$ cat config.mk
export PLATFORM = asap7
export DESIGN_NAME = battle_turn_controller
export DESIGN_NICKNAME = d
export VERILOG_FILES = /design/src/rtl/battle_turn_controller.sv
export SDC_FILE = /design/constraint.sdc
export NUM_CORES = 1
export LEC_CHECK = 0
export ABC_AREA = 1
export ABC_CLOCK_PERIOD_IN_PS = 1000
export BUFFER_PORTS_ARGS = -buffer_cell BUFx2_ASAP7_75t_R
export CAP_MARGIN = 25
export CORE_MARGIN = 1
export CORE_UTILIZATION = 50
export CORNER = WC
export CTS_BUF_LIST = BUFx8_ASAP7_75t_R
export DETAILED_ROUTE_END_ITERATION = 10
export GPL_TIMING_DRIVEN = 0
export HOLD_SLACK_MARGIN = 12.0
export PLACE_DENSITY = 0.73
export SYNTH_ARGS = -nofsm -noshare
export SYNTH_HDL_FRONTEND = slang
export SYNTH_SLANG_ARGS = --single-unit
$ cat constraint.sdc
# times in ps, capacitances in fF
create_clock -name clock -period 1000 [get_ports clock]
set_clock_uncertainty 5 [all_clocks]
set_input_delay 200 -clock clock [delete_from_list [all_inputs] [get_ports clock]]
set_output_delay 200 -clock clock [all_outputs]
set_load 0.5 [all_outputs]
$ cat src/rtl/battle_turn_controller.sv
`default_nettype none
// ============================================================================
// Module   : battle_turn_controller
// Brief    : Debounces the score key, validates each shot, strobes the shot
//            checker once per accepted press and latches results, bomb, hit
//            and shot counters. Optional macro SHOT_LIMIT_EN adds a shot cap.
// Revision : 1.0 - initial release
// ============================================================================
module battle_turn_controller #(
  parameter int DEBOUNCE_CYCLES = 500000,
  parameter int BIG_BOMBS       = 2,
  parameter int SHIP_CELLS      = 19,
  parameter int MAX_SHOTS       = 40
) (
  input  logic       clock,
  input  logic       reset,
  input  logic       score_key_n,
  input  logic [3:0] x,
  input  logic [3:0] y,
  input  logic       big_req,
  input  logic       chk_hit,
  input  logic       chk_near_miss,
  input  logic       chk_miss,
  input  logic [4:0] chk_biggest,
  input  logic [3:0] chk_num_hit,
  output logic       score_this,
  output logic [3:0] shot_x,
  output logic [3:0] shot_y,
  output logic       shot_big,
  output logic       something_wrong,
  output logic       hit,
  output logic       near_miss,
  output logic       miss,
  output logic [4:0] biggest_ship,
  output logic [3:0] num_hit,
  output logic [1:0] big_left,
  output logic [4:0] total_hits,
  output logic [6:0] shots_taken,
  output logic       game_over
);

  localparam int              CNT_W       = (DEBOUNCE_CYCLES > 1) ? $clog2(DEBOUNCE_CYCLES) : 1;
  localparam logic [CNT_W-1:0] DB_LAST     = CNT_W'(DEBOUNCE_CYCLES - 1);
  localparam logic [1:0]      BIG_INIT    = 2'(BIG_BOMBS);
  localparam logic [4:0]      SHIP_TARGET = 5'(SHIP_CELLS);
  localparam logic [6:0]      SHOT_CAP    = 7'(MAX_SHOTS);

`ifdef SHOT_LIMIT_EN
  localparam bit SHOT_LIMIT_ON = 1'b1;
`else
  localparam bit SHOT_LIMIT_ON = 1'b0;
`endif

  typedef enum logic [2:0] {
    ST_IDLE  = 3'd0,
    ST_CHECK = 3'd1,
    ST_SCORE = 3'd2,
    ST_HOLD  = 3'd3,
    ST_OVER  = 3'd4
  } state_t;

  logic             sync1_q, sync1_d;
  logic             sync2_q, sync2_d;
  logic             db_level_q, db_level_d;
  logic [CNT_W-1:0] db_cnt_q, db_cnt_d;
  logic             press_q, press_d;
  state_t           state_q, state_d;
  logic             score_this_q, score_this_d;
  logic [3:0]       shot_x_q, shot_x_d;
  logic [3:0]       shot_y_q, shot_y_d;
  logic             shot_big_q, shot_big_d;
  logic             something_wrong_q, something_wrong_d;
  logic             hit_q, hit_d;
  logic             near_miss_q, near_miss_d;
  logic             miss_q, miss_d;
  logic [4:0]       biggest_q, biggest_d;
  logic [3:0]       num_hit_q, num_hit_d;
  logic [1:0]       big_left_q, big_left_d;
  logic [4:0]       total_hits_q, total_hits_d;
  logic [6:0]       shots_taken_q, shots_taken_d;
  logic             game_over_q, game_over_d;

  logic       coord_ok;
  logic       bomb_ok;
  logic [5:0] hits_sum;
  logic       end_by_hits;
  logic       end_by_shots;

  always_comb begin
    coord_ok     = (shot_x_q >= 4'd1) && (shot_x_q <= 4'd10) &&
                   (shot_y_q >= 4'd1) && (shot_y_q <= 4'd10);
    bomb_ok      = !(shot_big_q && (big_left_q == 2'd0));
    hits_sum     = {1'b0, total_hits_q} + {2'b00, chk_num_hit};
    end_by_hits  = (total_hits_q >= SHIP_TARGET);
    end_by_shots = SHOT_LIMIT_ON && (shots_taken_q == SHOT_CAP);
  end

  // Key chain: synchronizer, then a counter that only advances while the
  // synchronized key disagrees with the accepted level.
  always_comb begin
    sync1_d    = score_key_n;
    sync2_d    = sync1_q;
    db_level_d = db_level_q;
    db_cnt_d   = db_cnt_q;
    press_d    = 1'b0;
    if (sync2_q == db_level_q) begin
      db_cnt_d = '0;
    end else if (db_cnt_q == DB_LAST) begin
      db_level_d = sync2_q;
      db_cnt_d   = '0;
      press_d    = ~sync2_q;
    end else begin
      db_cnt_d = db_cnt_q + 1'b1;
    end
  end

  always_comb begin
    state_d           = state_q;
    score_this_d      = 1'b0;
    shot_x_d          = shot_x_q;
    shot_y_d          = shot_y_q;
    shot_big_d        = shot_big_q;
    something_wrong_d = something_wrong_q;
    hit_d             = hit_q;
    near_miss_d       = near_miss_q;
    miss_d            = miss_q;
    biggest_d         = biggest_q;
    num_hit_d         = num_hit_q;
    big_left_d        = big_left_q;
    total_hits_d      = total_hits_q;
    shots_taken_d     = shots_taken_q;
    game_over_d       = game_over_q;

    case (state_q)
      ST_IDLE: begin
        if (press_q) begin
          shot_x_d   = x;
          shot_y_d   = y;
          shot_big_d = big_req;
          state_d    = ST_CHECK;
        end
      end
      ST_CHECK: begin
        if (coord_ok && bomb_ok) begin
          something_wrong_d = 1'b0;
          score_this_d      = 1'b1;
          state_d           = ST_SCORE;
        end else begin
          something_wrong_d = 1'b1;
          state_d           = ST_HOLD;
        end
      end
      ST_SCORE: begin
        hit_d         = chk_hit;
        near_miss_d   = chk_near_miss;
        miss_d        = chk_miss;
        biggest_d     = chk_biggest;
        num_hit_d     = chk_num_hit;
        total_hits_d  = hits_sum[5] ? 5'd31 : hits_sum[4:0];
        shots_taken_d = (shots_taken_q == 7'd127) ? shots_taken_q : shots_taken_q + 7'd1;
        if (shot_big_q) begin
          big_left_d = big_left_q - 2'd1;
        end
        state_d = ST_HOLD;
      end
      ST_HOLD: begin
        // A held key must be released before the next shot can be armed.
        if (db_level_q) begin
          if (end_by_hits || end_by_shots) begin
            game_over_d = 1'b1;
            state_d     = ST_OVER;
          end else begin
            state_d = ST_IDLE;
          end
        end
      end
      ST_OVER: begin
        state_d = ST_OVER;
      end
      default: begin
        state_d = ST_IDLE;
      end
    endcase
  end

  always_ff @(posedge clock) begin
    if (reset) begin
      sync1_q           <= 1'b1;
      sync2_q           <= 1'b1;
      db_level_q        <= 1'b1;
      db_cnt_q          <= '0;
      press_q           <= 1'b0;
      state_q           <= ST_IDLE;
      score_this_q      <= 1'b0;
      shot_x_q          <= 4'd0;
      shot_y_q          <= 4'd0;
      shot_big_q        <= 1'b0;
      something_wrong_q <= 1'b0;
      hit_q             <= 1'b0;
      near_miss_q       <= 1'b0;
      miss_q            <= 1'b0;
      biggest_q         <= 5'd0;
      num_hit_q         <= 4'd0;
      big_left_q        <= BIG_INIT;
      total_hits_q      <= 5'd0;
      shots_taken_q     <= 7'd0;
      game_over_q       <= 1'b0;
    end else begin
      sync1_q           <= sync1_d;
      sync2_q           <= sync2_d;
      db_level_q        <= db_level_d;
      db_cnt_q          <= db_cnt_d;
      press_q           <= press_d;
      state_q           <= state_d;
      score_this_q      <= score_this_d;
      shot_x_q          <= shot_x_d;
      shot_y_q          <= shot_y_d;
      shot_big_q        <= shot_big_d;
      something_wrong_q <= something_wrong_d;
      hit_q             <= hit_d;
      near_miss_q       <= near_miss_d;
      miss_q            <= miss_d;
      biggest_q         <= biggest_d;
      num_hit_q         <= num_hit_d;
      big_left_q        <= big_left_d;
      total_hits_q      <= total_hits_d;
      shots_taken_q     <= shots_taken_d;
      game_over_q       <= game_over_d;
    end
  end

  assign score_this      = score_this_q;
  assign shot_x          = shot_x_q;
  assign shot_y          = shot_y_q;
  assign shot_big        = shot_big_q;
  assign something_wrong = something_wrong_q;
  assign hit             = hit_q;
  assign near_miss       = near_miss_q;
  assign miss            = miss_q;
  assign biggest_ship    = biggest_q;
  assign num_hit         = num_hit_q;
  assign big_left        = big_left_q;
  assign total_hits      = total_hits_q;
  assign shots_taken     = shots_taken_q;
  assign game_over       = game_over_q;

endmodule
`default_nettype wire

==> results of run 1 <==
==> critical path, delay by kind of cell (launching register included) <==
| kind | cells | cell delay, ps |
|---|---|---|
| buf+inv | 2 | 71 |
| flops | 1 | 111 |
==> cell families (layout without fill, tap and decap cells) <==
group / count (synthesis) / count (layout)
buf+inv: 85 / 160
xor+xnor: 12 / 12
compound gates: 93 / 93
flops: 64 / 64
fa+ha+maj: 1 / 1
simple gates: 154 / 154
==> power breakdown <==
| part | switching (mW) | internal [mW] | total (mW) | leakage, nW |
|---|---|---|---|---|
| combinational | 0.00750 | 0.00715 | 0.0152 | 560 |
| sequential | 0.00119 | 0.0628 | 0.0642 | 165 |
| clock | 0.0210 | 0.0300 | 0.0511 | 39.5 |
==> flip-flops by register name, indices dropped and copies added, names as in the netlist, 2 cells and up <==
name and flops:
total_hits 5, db_cnt_q 19, biggest_ship 5, num_hit 4, big_left 2, shot_y 4
state_q 3, shots_taken 7, shot_x 4
==> cell type report <==
type / count / area [um^2] / share of cell area
multi-input cells: 260 / 27.12 / 0.4606
plain buffers: 14 / 1.268 / 0.02155
repair buffers: 60 / 4.374 / 0.07429
clock buffers: 11 / 1.925 / 0.03269
well taps: 72 / 2.100 / 0.03566
inverters: 71 / 3.178 / 0.05399
clock inverters: 4 / 0.2479 / 0.004210
flip-flops and latches: 64 / 18.66 / 0.3170
==> metal layers <==
layer	vias up	wire length, um	global-route usage
M6	0	0	0
M5	2	40	0.03648
M4	48	44	0.01819
M1	1422	-	-
M3	130	371	0.1330
M2	1766	372	0.1749
M7	-	0	0
==> metrics by stage <==
step	setup slack, ps	power [mW]	std cells
2_1_floorplan	556.8	0.07724	409
6_report	539.0	0.1305	556
3_3_place_gp	524.4	0.08137	541
5_1_grt	525.3	0.1342	556
4_1_cts	536.8	0.1314	556
3_5_place_dp	526.6	0.08150	541
==> cell usage in the layout (no fill, tap or decap), drive strengths merged <==
| master | netlist | routed |
|---|---|---|
| AO21 | 12 | 12 |
| AND3 | 15 | 15 |
| OR4 | 2 | 2 |
| DFFHQN | 64 | 64 |
| XNOR2 | 1 | 1 |
| OA21 | 28 | 28 |
| INV | 71 | 75 |
| FA | 1 | 1 |
| AND2 | 9 | 9 |
| OR2 | 2 | 2 |
| AOI211 | 1 | 1 |
| NOR2 | 46 | 46 |
| NAND2 | 59 | 59 |
| AOI22 | 1 | 1 |
| BUF | 14 | 85 |
| OAI21 | 16 | 16 |
| AOI21 | 33 | 33 |
| NAND3 | 7 | 7 |
| NOR3 | 6 | 6 |
| OR3 | 5 | 5 |
| AND4 | 3 | 3 |
| AO31 | 1 | 1 |
| XOR2 | 11 | 11 |
| OA211 | 1 | 1 |
==> final timing paths <==
kind | start | endpoint | slack [ps] | cells after the start
worst max-delay path | total_hits[1]$_SDFFE_PP0P_ | total_hits[1] | 539 | 2
worst min-delay path | sync1_q$_SDFF_PP1_ | sync2_q$_SDFF_PP1_ | 67 | 1
worst max register to register | db_cnt_q[0]$_SDFF_PP0_ | db_cnt_q[3]$_SDFF_PP0_ | 617 | 6
worst min register to register | sync1_q$_SDFF_PP1_ | sync2_q$_SDFF_PP1_ | 67 | 1
==> results, run 1 <==
- The dominant combinational cell family by area after synthesis is simple AND/OR/NAND/NOR gates.
- The average instance area after synthesis is 0.1228 um^2.
- Derived from the worst setup path, the maximum achievable clock frequency is 2169 MHz.
- The number of violations of the max-capacitance limit is 0.
- The total clock buffers created by CTS is 9.
- The flow ran to the end, and the final reports show no timing, DRC or antenna violations.
- 62 I/O pins were placed.
- The worst hold margin is 66.71 ps.
- The horizontal die dimension is 12.02 um.
- When the netlist entered floorplanning its net count stood at 434.
- Of the post-synthesis cell area, the dominant cell type holds 0.3716.
- The share of final-layout standard cells stronger than drive strength 1 is 0.3037.
- The HPWL after detailed placement is 650.7 um.
- The critical path endpoint category is an output pin.
- The clock insertion delay at the later pin of the skew report is 73 ps.
- Across every metal layer, demand over resource in global routing totals 0.07365.
- In the synthesized netlist the dominant register cell turns out to be DFFHQNx1.
- The synthesis warning total is 1.
- The finished cells cover 58.87 um^2.
- The required arrival time at the worst endpoint is 795 ps.
- The vertical extent of the die is 12.02 um.
- The cell count after synthesis is 409.
- The relative slew slack is 0.6647.
- The reported leakage power is 764.5 nW.
- Clock tree synthesis selected as its root buffer the cell BUFx8.
- The number of endpoints with negative hold slack in the final report is 0.
- The slew of the pin with the lowest slew margin is 107.3 ps.
- At the end of routability-driven placement, the weighted congestion stood at 0.5283.
- The area after detailed placement is 56.70 um^2.
- Counting along the longest clock path gives a buffer depth of 2.
- The vias after detailed routing is 3368.
- The total of endpoints with negative setup slack in the final report is 0.
- The largest stage delay on the critical path is 111 ps.
- Measured on the finished design, the core utilization comes to 0.6063.
- In this run the standard cell core region covers 97.10 um^2.
- In this run the power density over the cells is 2216 mW/mm^2.
- The floorplan step defined a die boundary enclosing 144.5 um^2.
- The initial utilization of the core area, before any placement, comes to 0.5173.
- The netlist uses 31 different library cells.
- For this design, the slowest cell found on the critical path is DFFHQNx1.
- Counting the fill cells in the layout gives 533.
- The xor-xnor portion of the synthesized cell area is 0.03890.
- The first detailed-routing pass ran for 3 iterations.
- In the synthesized netlist the async set-or-reset flop fraction comes to 0.
- The post-synthesis compound-gate area fraction was 0.2049.
- Walking the worst path, the cells encountered are INVx1, BUFx2.
- The detailed router finished its first iteration with 43 violations.
- Of all cell types, the one taking the most synthesized area is DFFHQNx1.
- The worst min-delay path class is reg2reg.
- The wire length reported by the detailed router is 829 um.
- The data arrival time of the worst path is 256 ps.
- The sink count of the clock tree is 64.
- The count of nets left with antenna violations once routing finished came out at 0.
- The first global-routing pass estimated 1413 um of wire.
- The average vias per placed instance is 6.058.
- The number of H-tree levels is 3.
- The critical-path maximum fanout is 5.
- Entering global routing, the biggest net connects 11 pins.
- The initialized floorplan defines 36 standard-cell rows.
- After the last flow step, the layout net total stands at 505.
- Clock-pin slew was measured on the worst setup and hold paths at 21 ps.
- Of the total synthesized cell area, the portion taken by AND, OR, NAND and NOR gates is 0.2920.
- The category of the most critical setup path is reg2out.
- Of the total synthesized cell area, the portion taken by full adders, half adders and majority gates is 0.004064.
- The post-route minimum period is 461.0 ps.
- The count of buffers added by post-CTS timing repair for setup is 0.
- The final max-slew violation count is 0.
- Yosys instantiated no cell more often than INVx1.
- Dividing the final minimum period by the clock period gives 0.4610.
- TritonCTS built the clock tree.
- The count of hold-fix buffers inserted at cts is 0.
- The repair_antennas step left the layout with diodes totalling 0.
- The via count of the first global-routing pass is 3221.
- Setup repair after global routing left no endpoint under its margin.
- The sequential cell area fraction in the yosys report is 0.3716.
- Sorting the synthesized cells by area gives the leading types as DFFHQNx1 (37%), NAND2x1 (9.9%), NOR2x1 (7.8%).
- For this run, design rule violations remaining after detail routing come to 0.
- The remaining global-route overflow is 0.
- Dividing the detail-routed wire length by the instance count gives 1.491 um.
- The kind of start point of the critical path is a flip-flop.
- VDD sags by at most 1.081 mV.
- In this run, synthesis produced a sequential element count of 64.
- The area added between synthesis and finish is 17.21%.
- In the final timing run, aggregate negative setup slack is 0 ps.
- The cell area that synthesis handed to floorplanning was 50.23 um^2.
- By count the netlist is led by INVx1 (66), DFFHQNx1 (64), NAND2x1 (57).
- The port buffer count is 60.
- The number of cells upsized or downsized after cts is 0.
No activity file was read; power rests on OpenSTA's default activity.
==> inputs of run 2 (changes only) <==
Settings changed: ABC_AREA 1 to 0, ABC_CLOCK_PERIOD_IN_PS 1000 to 430, PLACE_DENSITY 0.73 to 0.74.
Clock period 1000 ps to 430 ps, I/O delays scaled along.
==> results, run 2 <==
- The port buffer count is 61 (+1.7%).
- The HPWL after detailed placement is 556.3 um (-15%).
- The sink count of the clock tree is 64 (unchanged).
- Summed over all instances, the cell type with the most area after synthesis is DFFHQNx1.
- In this run the critical register-to-register path is captured at db_cnt_q[16]$_SDFF_PP0_.
- The leading cell type in the layout, fill and taps excluded is BUFx2.
- Subtracting the final worst setup slack from the clock period gives 445.3 ps.
- The critical path startpoint is db_cnt_q[3]$_SDFF_PP0_.
- The total clock buffers created by CTS was 9 (unchanged).
- The TritonCTS clock tree is built.
- The clock insertion delay at the later pin of the skew report is 75 ps (about the same).
- The cell-internal power is 0.2080 mW (+110%).
- The flow ran to the end, but the final reports show violations.
- The final max-slew violation count was 0 (unchanged).
- The pin count of the biggest net entering global routing is 12 (+1).
- The count of inserted antenna diode cells is 0 (unchanged).
- The clock input transition at the sequential cells of the worst setup and hold paths is 21 ps (about the same).
- The final worst setup slack is -15.26 ps (-554.3 ps).
- The average vias per placed instance is 6.183 (+2.1%).
- The cell count after synthesis is 341 (-17%).
- The minimum setup slack among reg-to-reg paths is -15 ps (-632 ps).
- The sequential cell area fraction in the yosys report is 0.4284 (+0.05683).
- The number of H-tree levels was 3 (unchanged).
- The total of endpoints with negative setup slack in the final report is 3 (+3).
- The wire length of the first global-routing pass is 1248 um (-12%).
- The critical path is of the reg2reg type.
- The area of the core region is 85.26 um^2 (-12%).
- The worst hold path depth was 2 (+1).
- The post-synthesis async set-or-reset flop share is 0 (unchanged).
- The kind of start point of the critical path is a flip-flop.
- The required arrival time at the worst endpoint is 482 ps (-313 ps).
- The clock tree root buffer cell is BUFx8.
- The worst reg2reg path depth is 5 (-1).
- The clock share of power is 0.442 (+0.051).
- The total net switching power was 0.05541 mW (+87%).
- The count of unique library cells instantiated by Yosys is 32 (+3.2%).
- The reported leakage power was 792.0 nW (+3.6%).
- The critical path endpoint category is a flip-flop.
- The net count after synthesis is 366 (-16%).
- The power density of the placed cells is 4945 mW/mm^2 (+120%).
- The global-route usage over all layers is 0.07516 (+0.001505).
- The average instance area after synthesis is 0.1278 um^2 (+4.0%).
- The worst hold path begins at score_key_n.
- Among all cell types in the netlist, the one instantiated most often is DFFHQNx1.
- The remaining global-route overflow was 0 (unchanged).
- The number of core rows is 34 (-5.6%).
- The top-area cell type share of the netlist area came to 0.4284 (+0.05683).
- The initial DRC count is 90 (+110%).
- The vertical extent of the die is 11.33 um (-5.7%).
- The count of TritonRoute iterations in the first routing pass came to 3 (unchanged).
- The flip-flop and latch count after synthesis was 64 (unchanged).
- The number of flip-flops in the largest register is 19 (unchanged).
- Leaving out fill and tap cells, the most frequent cells in the layout are BUFx2 (103), DFFHQNx1 (64), INVx1 (48), NAND2x1 (31), OA211x2 (25).
- For this run, the leading register cell type out of synthesis is DFFHQNx1.
- The detail-routed net length per standard cell was 1.506 um (+1.0%).
- The share of final-layout standard cells stronger than drive strength 1 is 0.4793 (+0.1755).
- The worst min-delay path class is in2reg.
- Setup repair after global routing could not meet its margin everywhere.
- The data arrival time of the worst path is 497 ps (+241 ps).
- The worst hold path terminates at sync1_q$_SDFF_PP1_.
- The fmax is 2246 MHz.
- From synthesis to final layout, the design area changed by 22.62%.
- The boundary pin count is 62 (unchanged).
- The placer's final routability congestion estimate is 0.5206 (-1.5%).
- The part of the cycle the worst path needs is 1.035.
- The initial standard-cell utilization of the core was 0.5109 (-0.006323).
- The post-layout net count is 454 (-10%).
- The vias after detailed routing is 3104 (-7.8%).
- The switching share of power was 0.2098 (-0.01792).
- The area of the die is 128.5 um^2 (-11%).
- After synthesis, the most frequently instantiated cells are DFFHQNx1 (64), INVx1 (48), BUFx2 (31), NAND2x1 (31), OA211x2 (25).
- The sequential group share of total power is 0.528 (+0.036).
- The worst-case vdd ir drop was 1.827 mV (+69%).
- The worst setup timing slack at the placement stage came to -80.97 ps (-607.5 ps).
- The number of buffers on the longest clock path is 2 (unchanged).
- The number of violations of the max-capacitance limit is 0 (unchanged).
- The relative slew slack was 0.6997 (+0.03492).
- The relative contribution of combinational cells to total power is 0.030 (-0.087).
- The power consumption came to 0.2642 mW (+100%).
- The start of the worst register-to-register path is db_cnt_q[3]$_SDFF_PP0_.
- The detailed-route DRC error count is 0 (unchanged).
- The count of nets left with antenna violations after detail routing is 0 (unchanged).
- The register with the most flip-flops in the final layout is db_cnt_q.
- The via count of the first global-routing pass is 2941 (-8.7%).
- The critical-path maximum fanout is 3 (-2).
- The area of the mapped netlist is 43.57 um^2 (-13%).
- The checks that failed: negative setup slack.
- Sorting the synthesized cells by area gives the leading types as DFFHQNx1 (43%), OA211x2 (6.7%), NAND2x1 (6.2%).
- The wire length reported by the detailed router was 756 um (-8.8%).
- The number of endpoints with negative hold slack in the final report is 0 (unchanged).
- The slew of the pin with the lowest slew margin is 96.11 ps (-11.17 ps).
- The core utilization of the finished layout came to 0.6265 (+0.02023).
- The synthesis warning total came to 1 (unchanged).
- The horizontal die dimension is 11.33 um (-5.7%).
==> run 2: routing by layer <==
| metal | global-route usage | routed length, um |
|---|---|---|
| M6 | 0 | 0 |
| M5 | 0.03031 | 35 |
| M2 | 0.1835 | 321 |
| M4 | 0.02666 | 76 |
| M3 | 0.1309 | 322 |
| M7 | 0 | 0 |
==> run 2: power by group through the flow <==
stage / clock (mW) / sequential, mW / combinational, mW
5_1_grt: 0.123 / 0.139 / 0.00844
2_1_floorplan: 0 / 0.144 / 0.00386
3_5_place_dp: 0 / 0.144 / 0.00782
3_3_place_gp: 0 / 0.144 / 0.00779
4_1_cts: 0.118 / 0.140 / 0.00802
6_report: 0.117 / 0.140 / 0.00796
==> run 2: worst max path at each step <==
stage | end | slack (ps)
5_1_grt | db_cnt_q[16]$_SDFF_PP0_ | -24
3_3_place_gp | db_cnt_q[16]$_SDFF_PP0_ | -79
6_report | db_cnt_q[16]$_SDFF_PP0_ | -15
3_5_place_dp | db_cnt_q[16]$_SDFF_PP0_ | -81
2_1_floorplan | db_cnt_q[16]$_SDFF_PP0_ | -60
4_1_cts | db_cnt_q[16]$_SDFF_PP0_ | -14
==> run 2: per-stage QoR <==
stage	area, um^2	std cells	TNS [ps]	hold WS (ps)
after floorplan	43.57	341	-141.6	62.36
after global placement	49.99	470	-250.8	62.58
after detailed placement	49.99	470	-295.2	63.36
after CTS	52.69	493	-42.05	41.93
after global routing	53.42	502	-73.24	40.28
final	53.42	502	-34.36	43.03
==> run 2: kinds of logic after synthesis <==
logic type,count (synthesis),share of synthesized area
compound gates,52,0.1376
xor+xnor,11,0.04050
fa+ha+maj,2,0.007697
buf+inv,79,0.1001
flops,64,0.4284
simple gates,133,0.2858
==> run 2: repair_timing <==
action | in CTS | in global routing
endpoints found under the setup margin | 14 | 24
setup buffers | 7 | 9
pin swaps | 4 | 5
resized for setup | 1 | 3
hold buffers | 0 | 0
==> run 2: critical path, stage by stage, from the launching register on <==
cell	delay (ps)
DFFHQNx1	89
OR5x2	83
OR4x2	74
OR5x1	90
XOR2x2	60
AND2x4	27
==> run 2: final cells by class <==
class / instances / area (um^2)
Fill cell: 465 / 31.84
Clock inverter: 6 / 0.4082
Timing Repair Buffer: 77 / 5.672
Tap cell: 68 / 1.983
Buffer: 31 / 2.304
Sequential cell: 64 / 18.66
Clock buffer: 10 / 1.750
Inverter: 48 / 2.100
Multi-Input combinational cell: 198 / 20.54
